**config.mk**
```make
export PLATFORM = asap7
export DESIGN_NAME = rsdec_syn_par
export DESIGN_NICKNAME = d
export VERILOG_FILES = /design/src/rtl/rsdec_syn_par.sv
export SDC_FILE = /design/constraint.sdc
export NUM_CORES = 1
export LEC_CHECK = 0
export BUFFER_PORTS_ARGS = -buffer_cell BUFx2_ASAP7_75t_R
export CORE_MARGIN = 1
export CORE_UTILIZATION = 65
export CORNER = BC
export CTS_BUF_LIST = BUFx2_ASAP7_75t_R BUFx4_ASAP7_75t_R BUFx8_ASAP7_75t_R
export DETAILED_ROUTE_END_ITERATION = 8
export PLACE_DENSITY = 0.84
export RECOVER_POWER = 100
export REMOVE_ABC_BUFFERS = 1
export SYNTH_ARGS = -nofsm -noshare
export SYNTH_HDL_FRONTEND = slang
export SYNTH_SLANG_ARGS = --single-unit
```
**constraint.sdc**
```tcl
# times in ps, capacitances in fF
create_clock -name clk -period 1534 [get_ports clk]
set_input_delay 153.4 -clock clk [delete_from_list [all_inputs] [get_ports clk]]
set_output_delay 153.4 -clock clk [all_outputs]
set_load 5 [all_outputs]
```
**src/rtl/rsdec_syn_par.sv**
```systemverilog
// Reed-Solomon syndrome calculator: Horner accumulation of NSYN syndromes in parallel,
// followed by sequential readout of S_0..S_(NSYN-1) over a valid/ready handshake.
module rsdec_syn_par #(
    parameter int unsigned M    = 8,
    parameter logic [M:0]  POLY = 9'h11D,
    parameter int unsigned NSYN = 16,
    parameter int unsigned FCR  = 1,
    parameter int unsigned N    = 255
) (
    input  logic                    clk,
    input  logic                    clr,
    input  logic                    in_valid,
    output logic                    in_ready,
    input  logic                    in_sof,
    input  logic [M-1:0]            in_data,
    output logic                    syn_valid,
    input  logic                    syn_ready,
    output logic [M-1:0]            syn_data,
    output logic [$clog2(NSYN)-1:0] syn_idx,
    output logic                    syn_last,
    output logic                    zero_flag,
    output logic                    seq_err
);

    localparam int unsigned IdxW = $clog2(NSYN);
    localparam int unsigned CntW = $clog2(N + 1);

    function automatic logic [M-1:0] gf_xtime(input logic [M-1:0] v);
        return {v[M-2:0], 1'b0} ^ (v[M-1] ? POLY[M-1:0] : '0);
    endfunction

    function automatic logic [M-1:0] gf_pow(input int unsigned k);
        logic [M-1:0] p;
        p = {{(M-1){1'b0}}, 1'b1};
        for (int unsigned j = 0; j < k; j++) p = gf_xtime(p);
        return p;
    endfunction

    // With c constant this folds into a fixed XOR network.
    function automatic logic [M-1:0] gf_mul_const(input logic [M-1:0] a,
                                                  input logic [M-1:0] c);
        logic [M-1:0] acc;
        logic [M-1:0] p;
        acc = '0;
        p   = c;
        for (int unsigned j = 0; j < M; j++) begin
            if (a[j]) acc = acc ^ p;
            p = gf_xtime(p);
        end
        return acc;
    endfunction

    typedef enum logic [1:0] {StIdle, StAcc, StOut} state_e;

    state_e            state_q, state_d;
    logic [M-1:0]      s_q   [NSYN];
    logic [M-1:0]      s_d   [NSYN];
    logic [M-1:0]      s_upd [NSYN];
    logic [CntW-1:0]   count_q, count_d;
    logic [IdxW-1:0]   idx_q, idx_d;
    logic              zero_q, zero_d;
    logic              seq_err_q, seq_err_d;
    logic              in_fire, out_fire, last_sym, upd_nz;

    for (genvar g = 0; g < NSYN; g++) begin : g_mul
        localparam logic [M-1:0] Coef = gf_pow(FCR + g);
        assign s_upd[g] = gf_mul_const(s_q[g], Coef) ^ in_data;
    end

    assign in_fire  = in_valid & in_ready;
    assign out_fire = syn_valid & syn_ready;
    assign last_sym = (count_q == CntW'(N - 1));

    always_ff @(posedge clk or posedge clr) begin
        if (clr) begin
            state_q <= StIdle;
        end else begin
            state_q <= state_d;
        end
    end

    always_comb begin
        state_d = state_q;
        case (state_q)
            StIdle:  if (in_fire && in_sof) state_d = StAcc;
            StAcc:   if (in_fire && !in_sof && last_sym) state_d = StOut;
            StOut:   if (out_fire && syn_last) state_d = StIdle;
            default: state_d = StIdle;
        endcase
    end

    always_comb begin
        in_ready  = !clr && (state_q != StOut);
        syn_valid = (state_q == StOut);
        syn_last  = syn_valid && (idx_q == IdxW'(NSYN - 1));
        zero_flag = syn_valid && zero_q;
        syn_data  = s_q[idx_q];
        syn_idx   = idx_q;
        seq_err   = seq_err_q;
    end

    always_comb begin
        upd_nz = 1'b0;
        for (int i = 0; i < NSYN; i++) upd_nz = upd_nz | (|s_upd[i]);
    end

    always_comb begin
        s_d       = s_q;
        count_d   = count_q;
        idx_d     = idx_q;
        zero_d    = zero_q;
        seq_err_d = 1'b0;
        if (in_fire) begin
            if (in_sof) begin
                for (int i = 0; i < NSYN; i++) s_d[i] = in_data;
                count_d   = CntW'(1);
                seq_err_d = (state_q == StAcc);
            end else if (state_q == StIdle) begin
                seq_err_d = 1'b1;
            end else begin
                s_d     = s_upd;
                count_d = count_q + CntW'(1);
                if (last_sym) begin
                    zero_d = !upd_nz;
                    idx_d  = '0;
                end
            end
        end
        if (out_fire) idx_d = syn_last ? '0 : idx_q + IdxW'(1);
    end

    always_ff @(posedge clk or posedge clr) begin
        if (clr) begin
            for (int i = 0; i < NSYN; i++) s_q[i] <= '0;
            count_q   <= '0;
            idx_q     <= '0;
            zero_q    <= 1'b0;
            seq_err_q <= 1'b0;
        end else begin
            s_q       <= s_d;
            count_q   <= count_d;
            idx_q     <= idx_d;
            zero_q    <= zero_d;
            seq_err_q <= seq_err_d;
        end
    end

endmodule

```
# Yosys cells after proc, flatten, opt, wreduce, memory -nomap -nowiden
# Index checks and enable logic that the tools add are counted.
dict set report word_totals {
  reg_bits 144
  elab_cells 364
}
dict set report op_classes {
  addsub 2
  magnitude_cmp 1
  n_eq_ne 11
  mux 148
  n_bitwise 148
  n_reduce_logical 33
}
# cell count
set op_table {}
lappend op_table {{$mux 8} 49}
lappend op_table {{$mux 128} 2}
lappend op_table {{$mux 7} 30}
lappend op_table {{$not 4->4} 51}
lappend op_table {{$mux 6} 27}
lappend op_table {{$reduce_or 8->1} 16}
lappend op_table {{$xor 8x8->8} 16}
lappend op_table {{$mux 5} 20}
lappend op_table {{$not 3->3} 28}
lappend op_table {{$not 5->5} 12}
lappend op_table {{$mux 4} 9}
lappend op_table {{$bmux 8 s4} 1}
lappend op_table {{$not 1->1 const A} 21}
lappend op_table {{$or 1x1->1} 15}
lappend op_table {{$ne 2x2->1 const B} 5}
lappend op_table {{$add 8x1->8 const B} 1}
lappend op_table {{$eq 8x8->1 const B} 1}
lappend op_table {{$mux 2} 4}
lappend op_table {{$reduce_and 4->1} 2}
lappend op_table {{$logic_and 1x1->1} 7}
lappend op_table {{$mux 3} 2}
lappend op_table {{$pmux 2 s3} 1}
lappend op_table {{$ge 5x5->1 const B} 1}
lappend op_table {{$not 4->5} 1}
lappend op_table {{other kinds (13)} 21}

# Depth between registers and ports, before layout
# Gate-level depths: netlist of the first run.
dict set report depth {
  word_depth 28
  mapped_depth 9
  ltp_nobuf 7
}

# Least setup slack after synthesis of the first run
# Ideal clock, no wire load.
dict set report synth_path {
  path_type {input -> register}
  start {input port clr}
  end {register s_q[18] in the netlist's numbering}
  t_arrival_ps 636.2
  slack_ps 882.3
  stages 7
  path_buffers 2
  cell_sequence {INVx1 -> NAND2x1 -> AOI21x1 -> BUFx2 -> BUFx2 -> OA211x2 -> OAI21x1}
}
dict set report synth_between {
  elab_chain_len 4
}
# item line_no
set synth_lines {}
lappend synth_lines {{from (decl)} 11} ;# input logic clr,
lappend synth_lines {{$logic_not 1->1 (no source line)} --}
lappend synth_lines {{$logic_and 1x1->1} 93} ;# in_ready = !clr && (state_q != StOut);
lappend synth_lines {{$and 1x1->1} 70} ;# assign in_fire = in_valid & in_ready;
lappend synth_lines {{$reduce_and 2->1 (no source line)} --}
lappend synth_lines {{to (signal assigned)} 140} ;# s_q <= s_d;
lappend synth_lines {{to (decl)} 56} ;# logic [M-1:0] s_q [NSYN];
# No other way between the ends.
# A chain may end at the register's enable or synchronous reset.

# Worst setup path in the final report of the first run
dict set report layout_path {
  start {input port clr}
  end {register s_q[103] in the netlist's numbering}
}
# The elaborated chain is that of the path after synthesis.

==> metrics.csv, run 1 <==
stage,metric,value,unit
outcome,status,"complete, but fails checks",
outcome,failing checks,"capacitance limit, slew limit",
yosys,Post-Syn Area,190,sq um
sta,final period demand of the worst path,739,ps
placement,pre-CTS WS,993,ps
yosys,Post-synth ARST share,1.00,
yosys,ys flop type,DFFASRHQNx1,
power_and_ir_drop,Seq pwr share,0.234,
power_and_ir_drop,Max IR drop VDD,2030,uV
critical_path,CP Launch Type,primary input,
critical_path,Worst R2R Start,state_q[0]$_DFFE_PP0P_,
finish,antenna cells,0,
power_and_ir_drop,Internal,0.931,mW
power_and_ir_drop,Switch Pwr,0.588,mW
clocking,H-tree depth,4,
flow_run,Max Cap Violations,2,
sta,measured slew at the worst slew-check pin,525,ps
drt,residual DRC count,0,
global_route,Total GRT Usage,0.162,
floorplan,core footprint,290,sq um
finish,"commonest non-fill, non-tap cell in the layout",XNOR2x2,
drt,DR pass1 iterations,4,
sta,hold_ws,45.1,ps
hold_path,Hold Crit Class,flip-flop to flip-flop,
floorplan,Die Y-Extent,19.1,um
floorplan,die area,365,sq um
finish,most frequent cells in the layout,"XNOR2x2 (245), DFFASRHQNx1 (144), TIEHIx1 (144)",
clocking,CTS Sinks,144,
finish,area delta synth->final,3.90,%
clocking,post-CTS setup buffers,0,
global_route,gr ovfl total,0,
sta,f_max,1350,MHz
clocking,Resized cells post-CTS,0,
sta,setup TNS,0,ps
power_and_ir_drop,Comb pwr share,0.685,
sta,Final Skew,6.29,ps
sta,Slew HR,-0.640,
finish,fin util,0.680,
drt,wire length per cell,3.23,um
critical_path,CP Max Fanout,82,
power_and_ir_drop,clock group share of total power,0.080,
critical_path,path type of the worst setup path,primary input to flip-flop,
clocking,CTS Buf Count,17,
finish,NumNets Final,1398,
sta,final worst-path cycle share,0.482,
yosys,sequential share of the synthesized area,0.287,
critical_path,WP data required,1589,ps
sta,Hold Fails Final Rpt,0,
yosys,"FF+latch count, synth",144,
global_route,largest net degree at the start of global routing,83,
power_and_ir_drop,leakage,123,nW
sta,count of pins over their slew limit,131,
power_and_ir_drop,Sw Share,0.387,
sta,setup ws final,795,ps
global_route,number of global-route vias before repair,11600,
yosys,Yosys Warn Count,1,
drt,Via density,9.13,
clocking,root buf cell,BUFx4,
clocking,clock latency on the worst-skew pair,64,ps
finish,finished layout cell area,197,sq um
yosys,Yosys top cell area share,0.287,
clocking,Clock Path Buffers,2,
critical_path,Crit. End Element,flip-flop,
clocking,CTS tree,done,
clocking,"Clk pin slew, worst setup/hold paths",14,ps
finish,layout cell share with drive strength beyond 1,0.421,
critical_path,crit path from,clr,
finish,Filler Cells Inserted,1426,
yosys,biggest area consumer among synthesized cells,DFFASRHQNx1,
yosys,syn_area_per_cell,0.146,sq um
critical_path,CP arrival,794,ps
yosys,main area contributors after synthesis,"DFFASRHQNx1 (29%), XNOR2x2 (21%), XOR2x2 (7.4%)",
clocking,CTS Hold Bufs,0,
yosys,Netlist cell types,35,
floorplan,die width,19.1,um
sta,Final setup viols,0,
drt,vias after detailed routing,13900,
drt,Initial DRC Count,495,
floorplan,io pins,30,
sta,RSZ-0062 raised after global routing,no,
placement,Placer Congestion,0.677,
drt,Routed Antenna Nets,0,
global_route,first-pass GRT wire length,7100,um
floorplan,Rows,63,
placement,detailed placement HPWL,3360,um
yosys,cells after synthesis,1304,
placement,Post-DP Area,193,sq um
hold_path,hold path startpoint,s_q[89]$_DFFE_PP0P_,
placement,Port Buffers,29,
power_and_ir_drop,PwrDens,7700,mW/mm^2
drt,Total Wirelength,4920,um
floorplan,Initial Util,0.654,
## worst paths after layout
path | to | slack (ps) | cells after the start
max | s_q[103]$_DFFE_PP0P_ | 795 | 8
max reg2reg | s_q[103]$_DFFE_PP0P_ | 1104 | 5
max in group asynchronous | s_q[60]$_DFFE_PP0P_ | 1056 | 3
min | s_q[89]$_DFFE_PP0P_ | 45 | 1
min in group asynchronous | state_q[1]$_DFFE_PP0P_ | 229 | 2
min reg2reg | s_q[89]$_DFFE_PP0P_ | 45 | 1
## worst max-delay path, cell delays in order
cell	delay (ps)
BUFx2	12
INVx1	180
NAND2x1	91
AO21x1	146
BUFx2	111
NOR2x1	26
AO221x1	27
AO21x1	17
## state kept, by name, summed over array words and instances, names as in the netlist
name     count
state_q      2
syn_idx      4
s_q        128
zero_q       1
count_q      8
seq_err      1
## cells in the mapped netlist, types with 6 or more instances
master,number
INVx1,36
BUFx2,96
OA211x2,99
AND2x2,41
DFFASRHQNx1,144
OA21x2,29
AO21x1,92
AOI21x1,106
BUFx3,9
XOR2x2,88
OAI21x1,23
AO221x1,31
OR2x2,10
AND5x1,10
BUFx6f,7
XNOR2x2,245
AND4x1,26
NOR2x1,36
XNOR2x1,7
NAND2x1,48
OR3x1,37
AND3x1,50
XOR2x1,6
## stage by stage
step | std cells | total power, mW
after floorplan | 1330 | 1.26
after global placement | 1491 | 1.37
after detailed placement | 1492 | 1.38
after CTS | 1524 | 1.50
after global routing | 1524 | 1.54
final | 1524 | 1.52
## power groups by stage
stage	Combinational, mW	Clock [mW]	Sequential, mW
after CTS	1.03	0.120	0.351
final	1.04	0.122	0.356
after detailed placement	1.02	0	0.354
after global routing	1.06	0.125	0.359
after floorplan	0.924	0	0.331
after global placement	1.01	0	0.353
## area by class of cell
| class | count | area, sq um | area share |
|---|---|---|---|
| tap | 126 | 3.67 | 0.0186 |
| tie | 144 | 6.30 | 0.0319 |
| inverter | 38 | 1.69 | 0.00857 |
| timing repair buffer | 36 | 2.67 | 0.0135 |
| clock buffer | 18 | 3.08 | 0.0156 |
| clock inverter | 14 | 1.27 | 0.00643 |
| multi-input combinational | 1004 | 124 | 0.629 |
| sequential | 144 | 54.6 | 0.277 |
## per-layer routing
layer  routed length [um]  global-route usage
M3                   2430               0.326
M5                    105              0.0264
M6                     12                   0
M7                      0                   0
M4                    909              0.0565
M2                   1470               0.382
## cells by family after synthesis
family          Yosys count  share of synthesized area
compound gates          392                      0.232
other cells               1                   0.000230
simple gates            266                      0.128
buf+inv                 155                     0.0591
xor+xnor                346                      0.293
flops                   144                      0.287
No activity file was read; power rests on OpenSTA's default activity.
==> run 2, diff against run 1 <==
--- a/config.mk
+++ b/config.mk
@@ -7,11 +7,11 @@
 export LEC_CHECK = 0
 export BUFFER_PORTS_ARGS = -buffer_cell BUFx2_ASAP7_75t_R
 export CORE_MARGIN = 1
-export CORE_UTILIZATION = 65
+export CORE_UTILIZATION = 59
 export CORNER = BC
 export CTS_BUF_LIST = BUFx2_ASAP7_75t_R BUFx4_ASAP7_75t_R BUFx8_ASAP7_75t_R
 export DETAILED_ROUTE_END_ITERATION = 8
-export PLACE_DENSITY = 0.84
+export PLACE_DENSITY = 0.81
 export RECOVER_POWER = 100
 export REMOVE_ABC_BUFFERS = 1
 export SYNTH_ARGS = -nofsm -noshare
==> constraint.sdc (replaced) <==
# times in ps, capacitances in fF
create_clock -name clk -period 610 [get_ports clk]
set_input_delay 61 -clock clk [delete_from_list [all_inputs] [get_ports clk]]
set_output_delay 61 -clock clk [all_outputs]
set_load 5 [all_outputs]
==> run 2 against run 1 <==
The flow still finishes with violations (capacitance limit, slew limit); critical path depth is 2 lower; via count hardly changed; clock skew is 2.0 ps lower; first-iteration DRC count is 16% lower; die area is 9.1% higher.
==> metrics.csv, run 2 (same netlist as run 1, synthesis figures left out) <==
stage,metric,value,unit,change
outcome,status,"complete, but fails checks",,
outcome,failing checks,"capacitance limit, slew limit",,
placement,Port Buffers,29,,unchanged
critical_path,critical-path cell list,"BUFx2, INVx1, NAND2x1, AO21x1, BUFx2, OA21x2",,
global_route,gr ovfl total,0,,unchanged
sta,count of pins over their slew limit,115,,-12%
clocking,CTS tree,done,,
drt,Total Wirelength,5120,um,+4.1%
finish,Top reg by flops,s_q,,
critical_path,path type of the worst setup path,primary input to flip-flop,,
sta,final period demand of the worst path,454,ps,
drt,Initial DRC Count,418,,-16%
placement,pre-CTS WS,244,ps,-749 ps
drt,vias after detailed routing,13900,,-0.072%
drt,M2 wire length,1550,um,+5.4%
clocking,root buf cell,BUFx4,,
sta,Final setup viols,0,,unchanged
sta,final worst-path cycle share,0.744,,
sta,Slew HR,-0.410,,+0.230
sta,measured slew at the worst slew-check pin,451,ps,-73.5 ps
clocking,H-tree depth,4,,unchanged
floorplan,core footprint,319,sq um,+9.7%
drt,Routed Antenna Nets,0,,unchanged
finish,antenna cells,0,,unchanged
drt,Via density,9.08,,-0.59%
floorplan,Rows,66,,+4.8%
drt,routed wl M3,2530,um,+4.1%
flow_run,Max Cap Violations,1,,-1
finish,"commonest non-fill, non-tap cell in the layout",XNOR2x2,,
finish,most frequent cells in the layout,"XNOR2x2 (245), DFFASRHQNx1 (144), TIEHIx1 (144)",,
global_route,first-pass GRT wire length,7300,um,+2.8%
critical_path,WP data required,654,ps,-935 ps
finish,area of the multi-input gates,124,sq um,unchanged
placement,Placed Cells,1500,,+0.54%
sta,Final Skew,4.27,ps,-2.02 ps
clocking,CTS Hold Bufs,0,,unchanged
floorplan,die width,19.9,um,+4.4%
critical_path,CP Max Fanout,44,,-46%
finish,fin util,0.621,,-0.0586
clocking,CTS Sinks,144,,unchanged
floorplan,Die Y-Extent,19.9,um,+4.4%
critical_path,Worst R2R Start,state_q[0]$_DFFE_PP0P_,,
critical_path,"Top cell by count, worst path",BUFx2,,
placement,Post-DP Area,194,sq um,+0.18%
power_and_ir_drop,PwrDens,19400,mW/mm^2,+150%
global_route,number of global-route vias before repair,11500,,-0.78%
sta,Hold Fails Final Rpt,0,,unchanged
hold_path,hold path startpoint,in_valid,,
floorplan,Initial Util,0.596,,-0.0580
critical_path,CP arrival,498,ps,-296 ps
placement,Placer Congestion,0.679,,+0.22%
floorplan,io pins,30,,unchanged
clocking,CTS Buf Count,17,,unchanged
placement,detailed placement HPWL,3540,um,+5.5%
finish,Largest register FFs,128,,unchanged
clocking,Clock Path Buffers,2,,unchanged
clocking,"Clk pin slew, worst setup/hold paths",13,ps,about the same
sta,f_max,2200,MHz,
power_and_ir_drop,Max IR drop VDD,4830,uV,+140%
sta,setup TNS,0,ps,unchanged
critical_path,CP Launch Type,primary input,,
finish,fin cells,1532,,+0.52%
finish,NumNets Final,1400,,+0.14%
floorplan,die area,398,sq um,+9.1%
finish,Reg area,54.6,sq um,unchanged
critical_path,Crit. End Element,flip-flop,,
power_and_ir_drop,leakage,123,nW,+0.35%
finish,Filler Cells Inserted,1579,,+11%
finish,layout cell share with drive strength beyond 1,0.421,,+0.000828
sta,RSZ-0062 raised after global routing,no,,
critical_path,Slowest cell on crit path,AO21x1,,
critical_path,crit path from,clr,,
finish,area delta synth->final,4.19,%,
drt,M4 WL,881,um,-3.1%
hold_path,Hold Crit Class,primary input to flip-flop,,
critical_path,CP max stage delay,127,ps,-53 ps
clocking,post-CTS setup buffers,0,,unchanged
clocking,Resized cells post-CTS,0,,unchanged
sta,setup ws final,156,ps,-639 ps
global_route,Total GRT Usage,0.156,,-0.00561
drt,DR pass1 iterations,6,,+2
drt,residual DRC count,0,,unchanged
clocking,clock latency on the worst-skew pair,62,ps,-2 ps
finish,finished layout cell area,198,sq um,+0.28%
global_route,largest net degree at the start of global routing,115,,+39%
drt,wire length per cell,3.34,um,+3.5%
==> run 2: cell types whose count changed in the layout (fill, tap and decap cells not counted), sizes merged <==
| cell | change |
|---|---|
| BUF | +7 |
| INV | -5 |
==> run 2: stage by stage <==
stage	total power, mW	hold WS (ps)
5_1_grt	3.90	8.99
4_1_cts	3.79	8.94
2_1_floorplan	3.16	41.5
6_report	3.84	11.4
3_3_place_gp	3.45	43.8
3_5_place_dp	3.47	44.6
==> run 2: final timing paths <==
check                                    endpoint  cells past startpoint  slack, ps
max reg2reg                   s_q[44]$_DFFE_PP0P_                      4        227
min in group asynchronous  count_q[5]$_DFFE_PP0P_                      2         51
min                             seq_err$_DFF_PP0_                      2         11
max in group asynchronous     s_q[87]$_DFFE_PP0P_                      3        312
min reg2reg                   s_q[97]$_DFFE_PP0P_                      1         45
max                           s_q[44]$_DFFE_PP0P_                      6        156
==> run 2: per-layer routing <==
layer / vias to the layer above / part of all wire / global-route usage
M7: - / 0 / 0
M6: 0 / 0.00059 / 0
M5: 7 / 0.032 / 0.0386
M4: 130 / 0.17 / 0.0575
M3: 1491 / 0.49 / 0.317
M2: 7753 / 0.30 / 0.351
M1: 4525 / - / -
==> run 2: cell type report <==
type / count / area share
multi-input combinational: 1004 / 0.627
sequential: 144 / 0.276
tie: 144 / 0.0318
clock buffer: 23 / 0.0195
tap: 132 / 0.0195
timing repair buffer: 38 / 0.0145
inverter: 38 / 0.00855
clock inverter: 9 / 0.00339
==> run 2: worst max-delay path, delay by kind of cell <==
| kind | cells | cell delay [ps] |
|---|---|---|
| buffers and inverters | 3 | 183 |
| and+or+nand+nor | 1 | 58 |
| AOI/OAI and AO/OA | 2 | 165 |
==> run 2: power breakdown <==
| part | switching (mW) | internal, mW | leakage [nW] |
|---|---|---|---|
| sequential | 0.346 | 0.569 | 17.4 |
| combinational | 0.987 | 1.63 | 102 |
| clock | 0.146 | 0.169 | 3.77 |
